`config.mk`:
```
export PLATFORM = ihp-sg13g2
export DESIGN_NAME = ebi_write_arbiter
export DESIGN_NICKNAME = d
export VERILOG_FILES = /design/src/rtl/ebi_write_arbiter.sv
export SDC_FILE = /design/constraint.sdc
export NUM_CORES = 1
export LEC_CHECK = 0
export BUFFER_PORTS_ARGS = -buffer_cell sg13g2_buf_2
export CAP_MARGIN = 20
export CORE_MARGIN = 35
export CORE_UTILIZATION = 25
export CTS_BUF_LIST = sg13g2_buf_4 sg13g2_buf_8
export CTS_CLUSTER_DIAMETER = 80
export DETAILED_ROUTE_END_ITERATION = 16
export SETUP_SLACK_MARGIN = 0.4
export SYNTH_ARGS = -nofsm -noshare
export SYNTH_HDL_FRONTEND = slang
export SYNTH_SLANG_ARGS = --single-unit
export TNS_END_PERCENT = 50
```
`constraint.sdc`:
```
create_clock -name clk -period 1.7 [get_ports clk]
set_clock_uncertainty 0.05 [all_clocks]
set_input_delay 0.34 -clock clk [delete_from_list [all_inputs] [get_ports clk]]
set_output_delay 0.34 -clock clk [all_outputs]
set_load 0.02 [all_outputs]
```
`src/rtl/ebi_write_arbiter.sv`:
```
// EBI write buffer plus arbiter sharing one single-port memory between buffered writes and renderer reads.
// Define EBI_ARB_STATS_EN to build the write_count / drop_count statistics counters.
module ebi_write_arbiter #(
  parameter int          FIFO_DEPTH   = 4,
  parameter logic [15:0] REG_BASE     = 16'hF000,
  parameter int          STARVE_LIMIT = 8
) (
  input  logic        clk,
  input  logic        reset,
  input  logic [15:0] ebi_address,
  input  logic [15:0] ebi_data,
  input  logic        ebi_data_ready,
  input  logic        rd_req,
  input  logic [15:0] rd_addr,
  output logic        rd_gnt,
  output logic        rd_valid,
  output logic [15:0] rd_data,
  output logic [15:0] mem_addr,
  output logic [15:0] mem_wdata,
  output logic        mem_we,
  output logic        mem_re,
  input  logic [15:0] mem_rdata,
  output logic        reg_wr_en,
  output logic [3:0]  reg_addr,
  output logic [15:0] reg_wdata,
  output logic        overflow,
  input  logic        overflow_clr,
  output logic [15:0] write_count,
  output logic [7:0]  drop_count
);

  localparam int AW = (FIFO_DEPTH > 1) ? $clog2(FIFO_DEPTH) : 1;
  localparam int CW = $clog2(FIFO_DEPTH + 1);
  localparam int SW = $clog2(STARVE_LIMIT + 1);
  localparam logic [AW-1:0] LAST_PTR   = AW'(FIFO_DEPTH - 1);
  localparam logic [CW-1:0] FULL_CNT   = CW'(FIFO_DEPTH);
  localparam logic [SW-1:0] STARVE_MAX = SW'(STARVE_LIMIT);

  typedef enum logic [1:0] {IDLE, READ, WRITE} state_t;

  logic [31:0]   r_fifo [FIFO_DEPTH];
  logic [AW-1:0] r_wr_ptr;
  logic [AW-1:0] r_rd_ptr;
  logic [CW-1:0] r_count;
  logic [SW-1:0] r_starve;
  state_t        r_state;

  state_t        w_next;
  logic [31:0]   w_head;
  logic [15:0]   w_head_addr;
  logic          w_head_valid;
  logic          w_in_window;
  logic          w_head_reg;
  logic          w_head_mem;
  logic          w_forced;
  logic          w_full;
  logic          w_pop;
  logic          w_push;
  logic          w_drop;

  assign w_head       = r_fifo[r_rd_ptr];
  assign w_head_addr  = w_head[31:16];
  assign w_head_valid = (r_count != '0);
  assign w_in_window  = ({1'b0, w_head_addr} >= {1'b0, REG_BASE}) &&
                        ({1'b0, w_head_addr} <= ({1'b0, REG_BASE} + 17'd15));
  assign w_head_reg   = w_head_valid && w_in_window;
  assign w_head_mem   = w_head_valid && !w_in_window;
  assign w_forced     = w_head_mem && (r_starve >= STARVE_MAX);
  assign w_full       = (r_count == FULL_CNT);

  always_comb begin
    w_next = IDLE;
    if (w_forced)
      w_next = WRITE;
    else if (rd_req)
      w_next = READ;
    else if (w_head_mem)
      w_next = WRITE;
  end

  // Register-window entries drain through the reg port regardless of the memory decision.
  assign w_pop  = w_head_reg || (w_next == WRITE);
  assign w_push = ebi_data_ready && (!w_full || w_pop);
  assign w_drop = ebi_data_ready && w_full && !w_pop;

  assign rd_gnt  = reset && (w_next == READ);
  assign rd_data = rd_valid ? mem_rdata : 16'h0000;

  always_ff @(posedge clk) begin
    if (w_push)
      r_fifo[r_wr_ptr] <= {ebi_address, ebi_data};
  end

  always_ff @(posedge clk or negedge reset) begin
    if (!reset) begin
      r_wr_ptr  <= '0;
      r_rd_ptr  <= '0;
      r_count   <= '0;
      r_starve  <= '0;
      r_state   <= IDLE;
      rd_valid  <= 1'b0;
      mem_addr  <= '0;
      mem_wdata <= '0;
      mem_we    <= 1'b0;
      mem_re    <= 1'b0;
      reg_wr_en <= 1'b0;
      reg_addr  <= '0;
      reg_wdata <= '0;
      overflow  <= 1'b0;
    end else begin
      if (w_push)
        r_wr_ptr <= (r_wr_ptr == LAST_PTR) ? '0 : r_wr_ptr + AW'(1);
      if (w_pop)
        r_rd_ptr <= (r_rd_ptr == LAST_PTR) ? '0 : r_rd_ptr + AW'(1);
      r_count <= r_count + CW'(w_push) - CW'(w_pop);

      if (w_pop || !w_head_mem)
        r_starve <= '0;
      else if (r_starve < STARVE_MAX)
        r_starve <= r_starve + SW'(1);

      r_state  <= w_next;
      mem_we   <= (w_next == WRITE);
      mem_re   <= (w_next == READ);
      rd_valid <= (r_state == READ);
      if (w_next == WRITE) begin
        mem_addr  <= w_head_addr;
        mem_wdata <= w_head[15:0];
      end else if (w_next == READ) begin
        mem_addr  <= rd_addr;
      end

      reg_wr_en <= w_head_reg;
      if (w_head_reg) begin
        reg_addr  <= w_head_addr[3:0];
        reg_wdata <= w_head[15:0];
      end

      // A drop in the same cycle as a clear keeps the flag set.
      if (w_drop)
        overflow <= 1'b1;
      else if (overflow_clr)
        overflow <= 1'b0;
    end
  end

`ifdef EBI_ARB_STATS_EN
  always_ff @(posedge clk or negedge reset) begin
    if (!reset) begin
      write_count <= '0;
      drop_count  <= '0;
    end else begin
      if (mem_we || reg_wr_en)
        write_count <= write_count + 16'd1;
      if (w_drop && (drop_count != 8'hFF))
        drop_count <= drop_count + 8'd1;
    end
  end
`else
  assign write_count = 16'h0000;
  assign drop_count  = 8'h00;
`endif

endmodule

```
==> results of run 1 <==
stage by stage:
stage	instance area (sq um)	std cells	worst slack [ps]	hold slack [ps]	total power [mW]
detailed placement	19100	933	-237	185	15.7
CTS	20800	996	-412	155	19.4
floorplan	17400	747	4.96	207	13.8
global route	21000	1003	-503	144	20.3
finish	21000	1003	-387	188	19.4
global placement	19100	933	-258	181	15.6
cells in the final DEF, fill, tap and decap left out, types with 2 or more instances in the layout:
cell | synthesis | final
dfrbpq_1 | 196 | 195
nor2b_1 | 7 | 4
or2_1 | 5 | 5
nand4_1 | 3 | 3
o21ai_1 | 13 | 13
and4_1 | 3 | 2
and2_1 | 20 | 15
buf_16 | 0 | 18
nand2b_1 | 4 | 3
tielo | 1 | 24
xnor2_1 | 6 | 6
inv_1 | 13 | 17
nor2_2 | 0 | 2
tiehi | 1 | 128
buf_4 | 4 | 9
nand2_1 | 16 | 14
nor2_1 | 7 | 5
and2_2 | 0 | 5
nand3_1 | 4 | 4
and3_1 | 2 | 2
mux2_1 | 190 | 190
buf_2 | 10 | 147
a21oi_2 | 0 | 3
buf_1 | 35 | 69
mux4_1 | 32 | 32
nor2b_2 | 0 | 3
buf_8 | 16 | 74
nand2_2 | 0 | 2
worst paths after layout:
kind | to | slack [ps] | depth (start not counted)
min in group asynchronous | mem_we$_DFF_PN0_ | 230 | 1
min | overflow$_DFFE_PN0P_ | 190 | 3
max reg2reg | r_fifo[0][9]$_DFFE_PP_ | -250 | 11
min reg2reg | rd_valid$_DFF_PN0_ | 190 | 1
max in group asynchronous | mem_addr[6]$_DFFE_PN0P_ | 860 | 3
max | rd_gnt | -390 | 9
power by group through the flow:
stage / clock network, mW / logic (mW) / registers, mW
finish: 3.40 / 6.07 / 9.88
CTS: 3.46 / 6.05 / 9.92
global route: 3.64 / 6.55 / 10.1
global placement: 0 / 5.66 / 9.94
floorplan: 0 / 3.89 / 9.91
detailed placement: 0 / 5.72 / 9.97
cells by family (layout without fill, tap and decap cells):
kind of cell / count (synthesis) / in the layout / synth area share (%)
other: 2 / 152 / 0.0903
multiplexers: 222 / 222 / 29.0
XOR/XNOR: 7 / 7 / 0.632
buffers and inverters: 78 / 334 / 5.29
AO/OA/AOI/OAI: 17 / 17 / 0.993
AND/OR/NAND/NOR: 75 / 75 / 4.25
flip-flops: 196 / 196 / 59.7
sequential cells by signal, summed over array words and instances (netlist names):
| name | cells |
|---|---|
| mem_addr | 16 |
| overflow | 1 |
| mem_wdata | 16 |
| r_starve | 4 |
| r_rd_ptr | 2 |
| r_wr_ptr | 2 |
| mem_we | 1 |
| r_count | 3 |
| r_fifo | 128 |
| reg_addr | 4 |
| rd_valid | 1 |
| reg_wdata | 16 |
| reg_wr_en | 1 |
| r_state | 1 |
timing repair:
| item | in CTS | in global routing |
|---|---|---|
| pin swaps | 16 | 6 |
| setup buffers | 10 | 7 |
| endpoints found under the setup margin | 208 | 208 |
| gates cloned | 0 | 0 |
| gates resized for setup | 61 | 12 |
worst max-delay path: cells and delay by family (launching register included):
family / cells / cell delay, ps
simple gates: 4 / 600
buf+inv: 3 / 270
mux: 1 / 250
flops: 1 / 190
compound gates: 1 / 70
area by class of cell:
class	count	area share, %
tie	152	5.25
multi-input combinational	321	27.0
clock buffer	49	5.50
clock inverter	4	0.104
inverter	13	0.337
timing repair buffer	268	16.1
sequential	196	45.7
layer usage:
| layer | global-route usage (%) | part of all wire, % |
|---|---|---|
| Metal4 | 0 | 0.30 |
| Metal5 | 0 | 0 |
| Metal2 | 10.2 | 53 |
| Metal3 | 7.46 | 47 |
==> flow_summary.yaml, run 1 <==
floorplanning:
  taps: 0
  io_pins: 167
  initial_core_util_pct: 25.4
  core_area_sq_um: 63200
  dieArea_sq_um: 105000
  die_height_um: 324
  fp.dieW_um: 324
  rows: 66
worst_setup_path:
  worstPathRequired_ps: 1310
  path_cells: "buf_8 -> mux4_1 -> nor4_2 -> and3_1 -> a21oi_2 -> nor2b_2 -> buf_2 -> and2_2 -> buf_8"
  crit_path_start_kind: "register"
  slowest_stage: "mux4_1"
  crit_path_start: "r_rd_ptr[0]$_DFFE_PN0P_"
  worstSetupEndpointType: "primary output"
  slowest_delay_ps: 250
  worstReg2RegStart: "r_rd_ptr[0]$_DFFE_PN0P_"
  critical_path_class: "register to primary output"
  arrival_ps: 1700
  cp_max_fo: 4
  worst_path_most_repeated_cell: "buf_8"
synthesis:
  netlist_instances: 597
  netlist_area_sq_um: 16100
  yosys_warnings: 1
  ys_seq_area_share_pct: 59.7
  synthTopCellsByArea: "dfrbpq_1 60%, mux2_1 21%, mux4_1 7.6%"
  post-synth-top-count-cell: "dfrbpq_1"
  ys.flop_type: "dfrbpq_1"
  synth.distinct_cells: 28
  syn_avg_cell_area_sq_um: 26.9
  ys_ff_latch: 196
  synth_commonest_cells: "196 x dfrbpq_1, 190 x mux2_1, 35 x buf_1"
  synth.largest_area_cell: "dfrbpq_1"
  synth.top_cell.area_share_pct: 59.7
timing:
  slew_headroom_pct: 80.5
  drv_fanout: 1
  slew_viol_final: 0
  finalHoldViolCount: 0
  period_share_pct: 123
  period_needed_ps: 2090
  rsz0062_at_grt: "true"
  worst_slack_ps: -387
  setup_viol: 165
  timing.fmax_ghz: 0.479
  fin_setup_tns_ps: -30990
  worst_pin_slew_ps: 489
run_status:
  status: "finished, violations left"
  violations: "max-fanout violations, negative setup slack"
global_route:
  grt_max_degree: 17
  grt_usage_pct: 4.36
  grt_antenna_before_repair: 0
  grt_pass1_vias: 6180
  grt_remaining_overflow: 0
  grt_pass1_wl_mm: 49.5
finish:
  fill_cells: 3936
  diodes: 0
  multiInputGateArea_sq_um: 5680
  drive_above_1_share_pct: 26.7
  final_util_pct: 33.2
  area_delta_synth_final_pct: 30.6
  nNetsFinal: 1070
  regArea_sq_um: 9600
clocking:
  clkTransAtPathRegs_ps: 30
  cts_hold_buf: 0
  clk_path_buf_depth: 3
  clock-root-buffer: "buf_8"
  cts_tree: "built"
  cts_sinks: 196
  clock_latency_ps: 320
  cts_made_buffers: 49
  htree_levels: 5
placed_design:
  globalplace.congestion: 0.529
  place_hpwl_mm: 28.1
  io_buffers: 142
routing:
  wl_metal4_um: 104
  first_pass_iters: 4
  antenna_left: 0
  routedWlPerCell_um: 35.0
  remaining_drc_errors: 0
  wl_metal3_mm: 16.4
  num_vias: 5398
  drt-initial-drc-count: 165
  wl_mm: 35.1
  metal2_length_mm: 18.6
  viasPerCell: 5.38
power:
  p_int_mw: 15.0
  p_per_area_nw_per_um2: 922
  ir_drop_mv: 8.97
  p_seq_share_pct: 51.1
  leakage_nw: 2810
  switching_share_pct: 22.5
  power_frac_comb_pct: 31.4
  p_clk_share_pct: 17.6
  power.switching_mw: 4.36
worst_hold_path:
  min-delay-path-class: "input pin to register"
  hold_start: "overflow_clr"
flow_run:
  max_cap_violations: 0
No activity file was read; power rests on OpenSTA's default activity.
==> run 2: changes to the inputs <==
- CORE_UTILIZATION: 25 -> 27
==> run 2 against run 1 <==
Compared with the run above: the flow still finishes with violations (max-fanout violations, negative setup slack); largest cell class unchanged; final cell count up 1.5%; die area down 5.8%; sequential cell count stayed put; utilization increased by 3.5 points; largest power group unchanged; clock power is essentially flat; sequential power about the same; design area rose by 1.6%.
==> flow_summary.yaml, run 2 (synthesis gave the netlist of run 1 again) <==
worst_setup_path:
  worstPathRequired_ps: 1310
  worst_path_most_repeated_cell: "buf_8"
  cp.buffers_inverters: 3
  cp_top_family: "simple AND/OR/NAND/NOR gates"
  cp_max_fo: 6
  critical_path_class: "register to primary output"
  crit_path_start_kind: "register"
  arrival_ps: 1630
  slowest_stage: "mux4_1"
  path_cells: "buf_8 -> mux4_1 -> nor4_2 -> buf_2 -> and3_1 -> a21oi_2 -> nor2b_2 -> and2_2 -> buf_8"
  worstSetupEndpointType: "primary output"
  slowest_delay_ps: 260
power:
  power.switching_mw: 4.39
  p_per_area_nw_per_um2: 915
  p_clk_share_pct: 17.4
  p_seq_share_pct: 50.7
  ir_drop_mv: 15.7
  p_total_mw: 19.5
  p_int_mw: 15.1
  switching_share_pct: 22.4
  power_frac_comb_pct: 31.9
  leakage_nw: 2470
timing:
  finalHoldViolCount: 0
  timing.fmax_ghz: 0.496
  fin_setup_tns_ps: -28010
  rsz0062_at_grt: "true"
  setup_viol: 180
  worst_slack_ps: -318
  drv_fanout: 1
  worst_pin_slew_ps: 456
  slew_viol_final: 0
  period_needed_ps: 2020
  period_share_pct: 119
  slew_headroom_pct: 81.8
  holdWs_ps: 172
floorplanning:
  rows: 63
  die_height_um: 314
  initial_core_util_pct: 27.7
  core_area_sq_um: 58100
  taps: 0
  fp.dieW_um: 314
  io_pins: 167
  dieArea_sq_um: 98600
global_route:
  grt_remaining_overflow: 0
  grt_pass1_vias: 6287
  grt_pass1_wl_mm: 50.5
  grt_max_degree: 17
  grt_usage_pct: 4.65
  grt_antenna_before_repair: 0
placed_design:
  place_hpwl_mm: 28.0
  io_buffers: 142
  globalplace.congestion: 0.576
  dp_cells: 932
routing:
  routedWlPerCell_um: 34.5
  wl_mm: 35.1
  viasPerCell: 5.29
  antenna_left: 0
  num_vias: 5384
  remaining_drc_errors: 0
  drt-initial-drc-count: 165
  first_pass_iters: 4
finish:
  diodes: 0
  final_cell_mix: "194 x dfrbpq_1, 190 x mux2_1, 162 x buf_2, 128 x tiehi, 73 x buf_8"
  nNetsFinal: 1085
  final_util_pct: 36.8
  drive_above_1_share_pct: 28.0
  area_delta_synth_final_pct: 32.7
  largest_register_ffs: 128
  regMostFlops: "r_fifo"
  layout_commonest_cell: "dfrbpq_1"
  fin_cells: 1018
clocking:
  cts_made_buffers: 49
  cts_sinks: 196
  cts_hold_buf: 0
  clk_path_buf_depth: 3
  clock-root-buffer: "buf_8"
  cts_tree: "built"
  htree_levels: 5
  clock_latency_ps: 310
  clkTransAtPathRegs_ps: 30
worst_hold_path:
  min-delay-path-class: "input pin to register"
run_status:
  violations: "max-fanout violations, negative setup slack"
  status: "finished, violations left"
flow_run:
  max_cap_violations: 0
[run 2: worst reg2reg max path, stage by stage (launching register included)]
cell	delay, ps
dfrbpq_2	190
buf_8	90
mux4_1	260
nor4_2	180
buf_1	110
nand3_1	90
o21ai_1	130
buf_2	130
nand4_1	160
buf_4	150
buf_16	90
buf_16	80
mux2_1	130
[run 2: routing by layer]
layer   vias up  track usage (%)  wire (um)
Metal5        -                0          0
Metal2     2374             10.7      18200
Metal4        0           0.0558        245
Metal3       36             8.07      16700
Metal1     2974                -          -
[run 2: worst paths after layout]
check | from | to | slack, ps | cells past startpoint
max | r_rd_ptr[0]$_DFFE_PN0P_ | rd_gnt | -320 | 9
min | rd_req | r_state[0]$_DFF_PN0_ | 170 | 2
max reg2reg | r_rd_ptr[0]$_DFFE_PN0P_ | r_fifo[0][15]$_DFFE_PP_ | -260 | 12
min reg2reg | mem_we$_DFF_PN0_ | rd_valid$_DFF_PN0_ | 200 | 1
max in group asynchronous | reset | mem_wdata[15]$_DFFE_PN0P_ | 720 | 4
min in group asynchronous | reset | mem_wdata[2]$_DFFE_PN0P_ | 330 | 1
[run 2: timing repair]
action	CTS	global route
pin swaps	14	7
gates resized for setup	48	42
setup buffers	20	13
endpoints found under the setup margin	196	211
[run 2: power groups by stage]
stage | clock network (mW) | registers [mW] | logic, mW
2_1_floorplan | 0 | 9.91 | 3.89
3_5_place_dp | 0 | 9.97 | 5.72
5_1_grt | 3.67 | 10.1 | 6.73
3_3_place_gp | 0 | 9.95 | 5.63
6_report | 3.40 | 9.90 | 6.24
4_1_cts | 3.47 | 9.93 | 6.05
[run 2: final cells by class]
type                            count  area, sq um
Fill cell                        3514        36700
Sequential cell                   196         9610
Multi-Input combinational cell    321         5670
Timing Repair Buffer              283         3720
Clock buffer                       49         1160
Tie cell                          152         1100
Inverter                           13         70.8
Clock inverter                      4         21.8
[run 2: through the flow]
step	setup slack (ps)	instance area, sq um
2_1_floorplan	4.96	17400
3_3_place_gp	-169	19100
3_5_place_dp	-201	19100
4_1_cts	-380	20900
5_1_grt	-483	21300
6_report	-318	21300
==> run 3: changes to the inputs <==
- CTS_BUF_LIST: sg13g2_buf_4 sg13g2_buf_8 -> sg13g2_buf_8
- SKIP_LAST_GASP: not set -> 1
==> run 3 against run 2 <==
Compared with the run above: the flow still finishes with violations (max-fanout violations, negative setup slack); sequential share of layout area increased by 0.20 points; power shrank 0.34%; sequential cell count unchanged; largest cell class unchanged.
==> flow_summary.yaml, run 3 (synthesis gave the netlist of run 1 again) <==
power:
  leakage_nw: 2470
  p_total_mw: 19.5
  p_per_area_nw_per_um2: 916
  ir_drop_mv: 15.7
routing:
  first_pass_iters: 4
  wl_mm: 35.1
  remaining_drc_errors: 0
  num_vias: 5409
  drt-initial-drc-count: 197
  antenna_left: 0
  viasPerCell: 5.31
  routedWlPerCell_um: 34.5
run_status:
  status: "finished, violations left"
  violations: "max-fanout violations, negative setup slack"
floorplanning:
  rows: 63
  fp.dieW_um: 314
  initial_core_util_pct: 27.7
  core_area_sq_um: 58100
  io_pins: 167
  taps: 0
  dieArea_sq_um: 98600
  die_height_um: 314
worst_setup_path:
  worstReg2RegStart: "r_rd_ptr[0]$_DFFE_PN0P_"
  crit_path_start: "r_rd_ptr[0]$_DFFE_PN0P_"
  critical_path_class: "register to primary output"
  arrival_ps: 1640
  worstSetupEndpointType: "primary output"
  r2r-end: "r_fifo[0][15]$_DFFE_PP_"
  cp_max_fo: 6
  reg2regPathDepth: 12
  r2r_slack_ps: -280
  crit_path_start_kind: "register"
  worstPathRequired_ps: 1310
finish:
  final_cell_mix: "195 x dfrbpq_1, 190 x mux2_1, 157 x buf_2, 128 x tiehi, 76 x buf_1"
  layout_commonest_cell: "dfrbpq_1"
  largest_register_ffs: 128
  regArea_sq_um: 9600
  final_util_pct: 36.6
  drive_above_1_share_pct: 26.4
  diodes: 0
  regMostFlops: "r_fifo"
  nNetsFinal: 1085
  fill_cells: 3517
  multiInputGateArea_sq_um: 5660
  area_delta_synth_final_pct: 32.1
timing:
  timing.fmax_ghz: 0.494
  period_needed_ps: 2030
  slew_viol_final: 0
  finalHoldViolCount: 0
  rsz0062_at_grt: "true"
  slew_headroom_pct: 81.7
  worst_slack_ps: -326
  period_share_pct: 119
  drv_fanout: 1
  setup_viol: 188
  fin_setup_tns_ps: -32880
  worst_pin_slew_ps: 458
clocking:
  clock-root-buffer: "buf_8"
  cts_made_buffers: 49
  clk_path_buf_depth: 3
  cts_hold_buf: 0
  clock_latency_ps: 310
  cts_tree: "built"
  cts_sinks: 196
  htree_levels: 5
  clkTransAtPathRegs_ps: 30
global_route:
  grt_remaining_overflow: 0
  grt_pass1_wl_mm: 50.4
  grt_antenna_before_repair: 0
  grt_pass1_vias: 6280
  grt_usage_pct: 4.65
  grt_max_degree: 17
worst_hold_path:
  min_to: "r_state[0]$_DFF_PN0_"
  whs_path_depth: 2
  hold_start: "rd_req"
  min-delay-path-class: "input pin to register"
placed_design:
  pre_cts_slack_ps: -201
  io_buffers: 142
  place_hpwl_mm: 28.0
  globalplace.congestion: 0.576
flow_run:
  max_cap_violations: 0
-- run 3: metrics by stage --
| step | hold slack [ps] | cell area [sq um] | instances |
|---|---|---|---|
| after global routing | 131 | 21200 | 1018 |
| after global placement | 186 | 19100 | 932 |
| after CTS | 145 | 20800 | 1005 |
| final | 172 | 21200 | 1018 |
| after floorplan | 207 | 17400 | 747 |
| after detailed placement | 194 | 19100 | 932 |
-- run 3: critical path, cell delays in order (launching register included) --
cell and delay (ps):
dfrbpq_2 190, buf_8 90, mux4_1 260, nor4_2 180, buf_2 120, and3_1 130
a21oi_2 70, nor2b_2 60, and2_2 130, buf_8 90
-- run 3: per-layer routing --
layer | GRT usage, % | share of wire [%] | up-vias | wire length [um]
Metal4 | 0.0558 | 0.66 | 0 | 231
Metal5 | 0 | 0 | - | 0
Metal2 | 10.7 | 52 | 2390 | 18200
Metal1 | - | - | 2977 | -
Metal3 | 8.06 | 48 | 42 | 16700
-- run 3: cell type report --
| class | instances | area share, % |
|---|---|---|
| Clock buffer | 49 | 5.44 |
| Clock inverter | 4 | 0.102 |
| Inverter | 13 | 0.333 |
| Multi-Input combinational cell | 321 | 26.6 |
| Sequential cell | 196 | 45.2 |
| Tie cell | 152 | 5.19 |
| Timing Repair Buffer | 283 | 17.1 |
-- run 3: what timing repair did --
item | in CTS | in global routing
endpoints found under the setup margin | 196 | 211
cloned | 0 | 0
gates resized for setup | 35 | 30
pin swaps | 5 | 9
setup buffers | 20 | 13
-- run 3: worst max-delay path by stage --
stage                     slack (ps)                     end  cells after the start
after detailed placement        -200  r_fifo[1][7]$_DFFE_PP_                     10
after floorplan                    5                  rd_gnt                      9
after CTS                       -380                  rd_gnt                      9
final                           -330                  rd_gnt                      9
after global routing            -480                  rd_gnt                      9
after global placement          -170  r_fifo[1][2]$_DFFE_PP_                     10
-- run 3: report_power, final --
| group | switching, mW | internal [mW] | total (mW) |
|---|---|---|---|
| Combinational | 2.34 | 3.83 | 6.18 |
| Sequential | 0.748 | 9.14 | 9.89 |
| Clock | 1.28 | 2.12 | 3.40 |
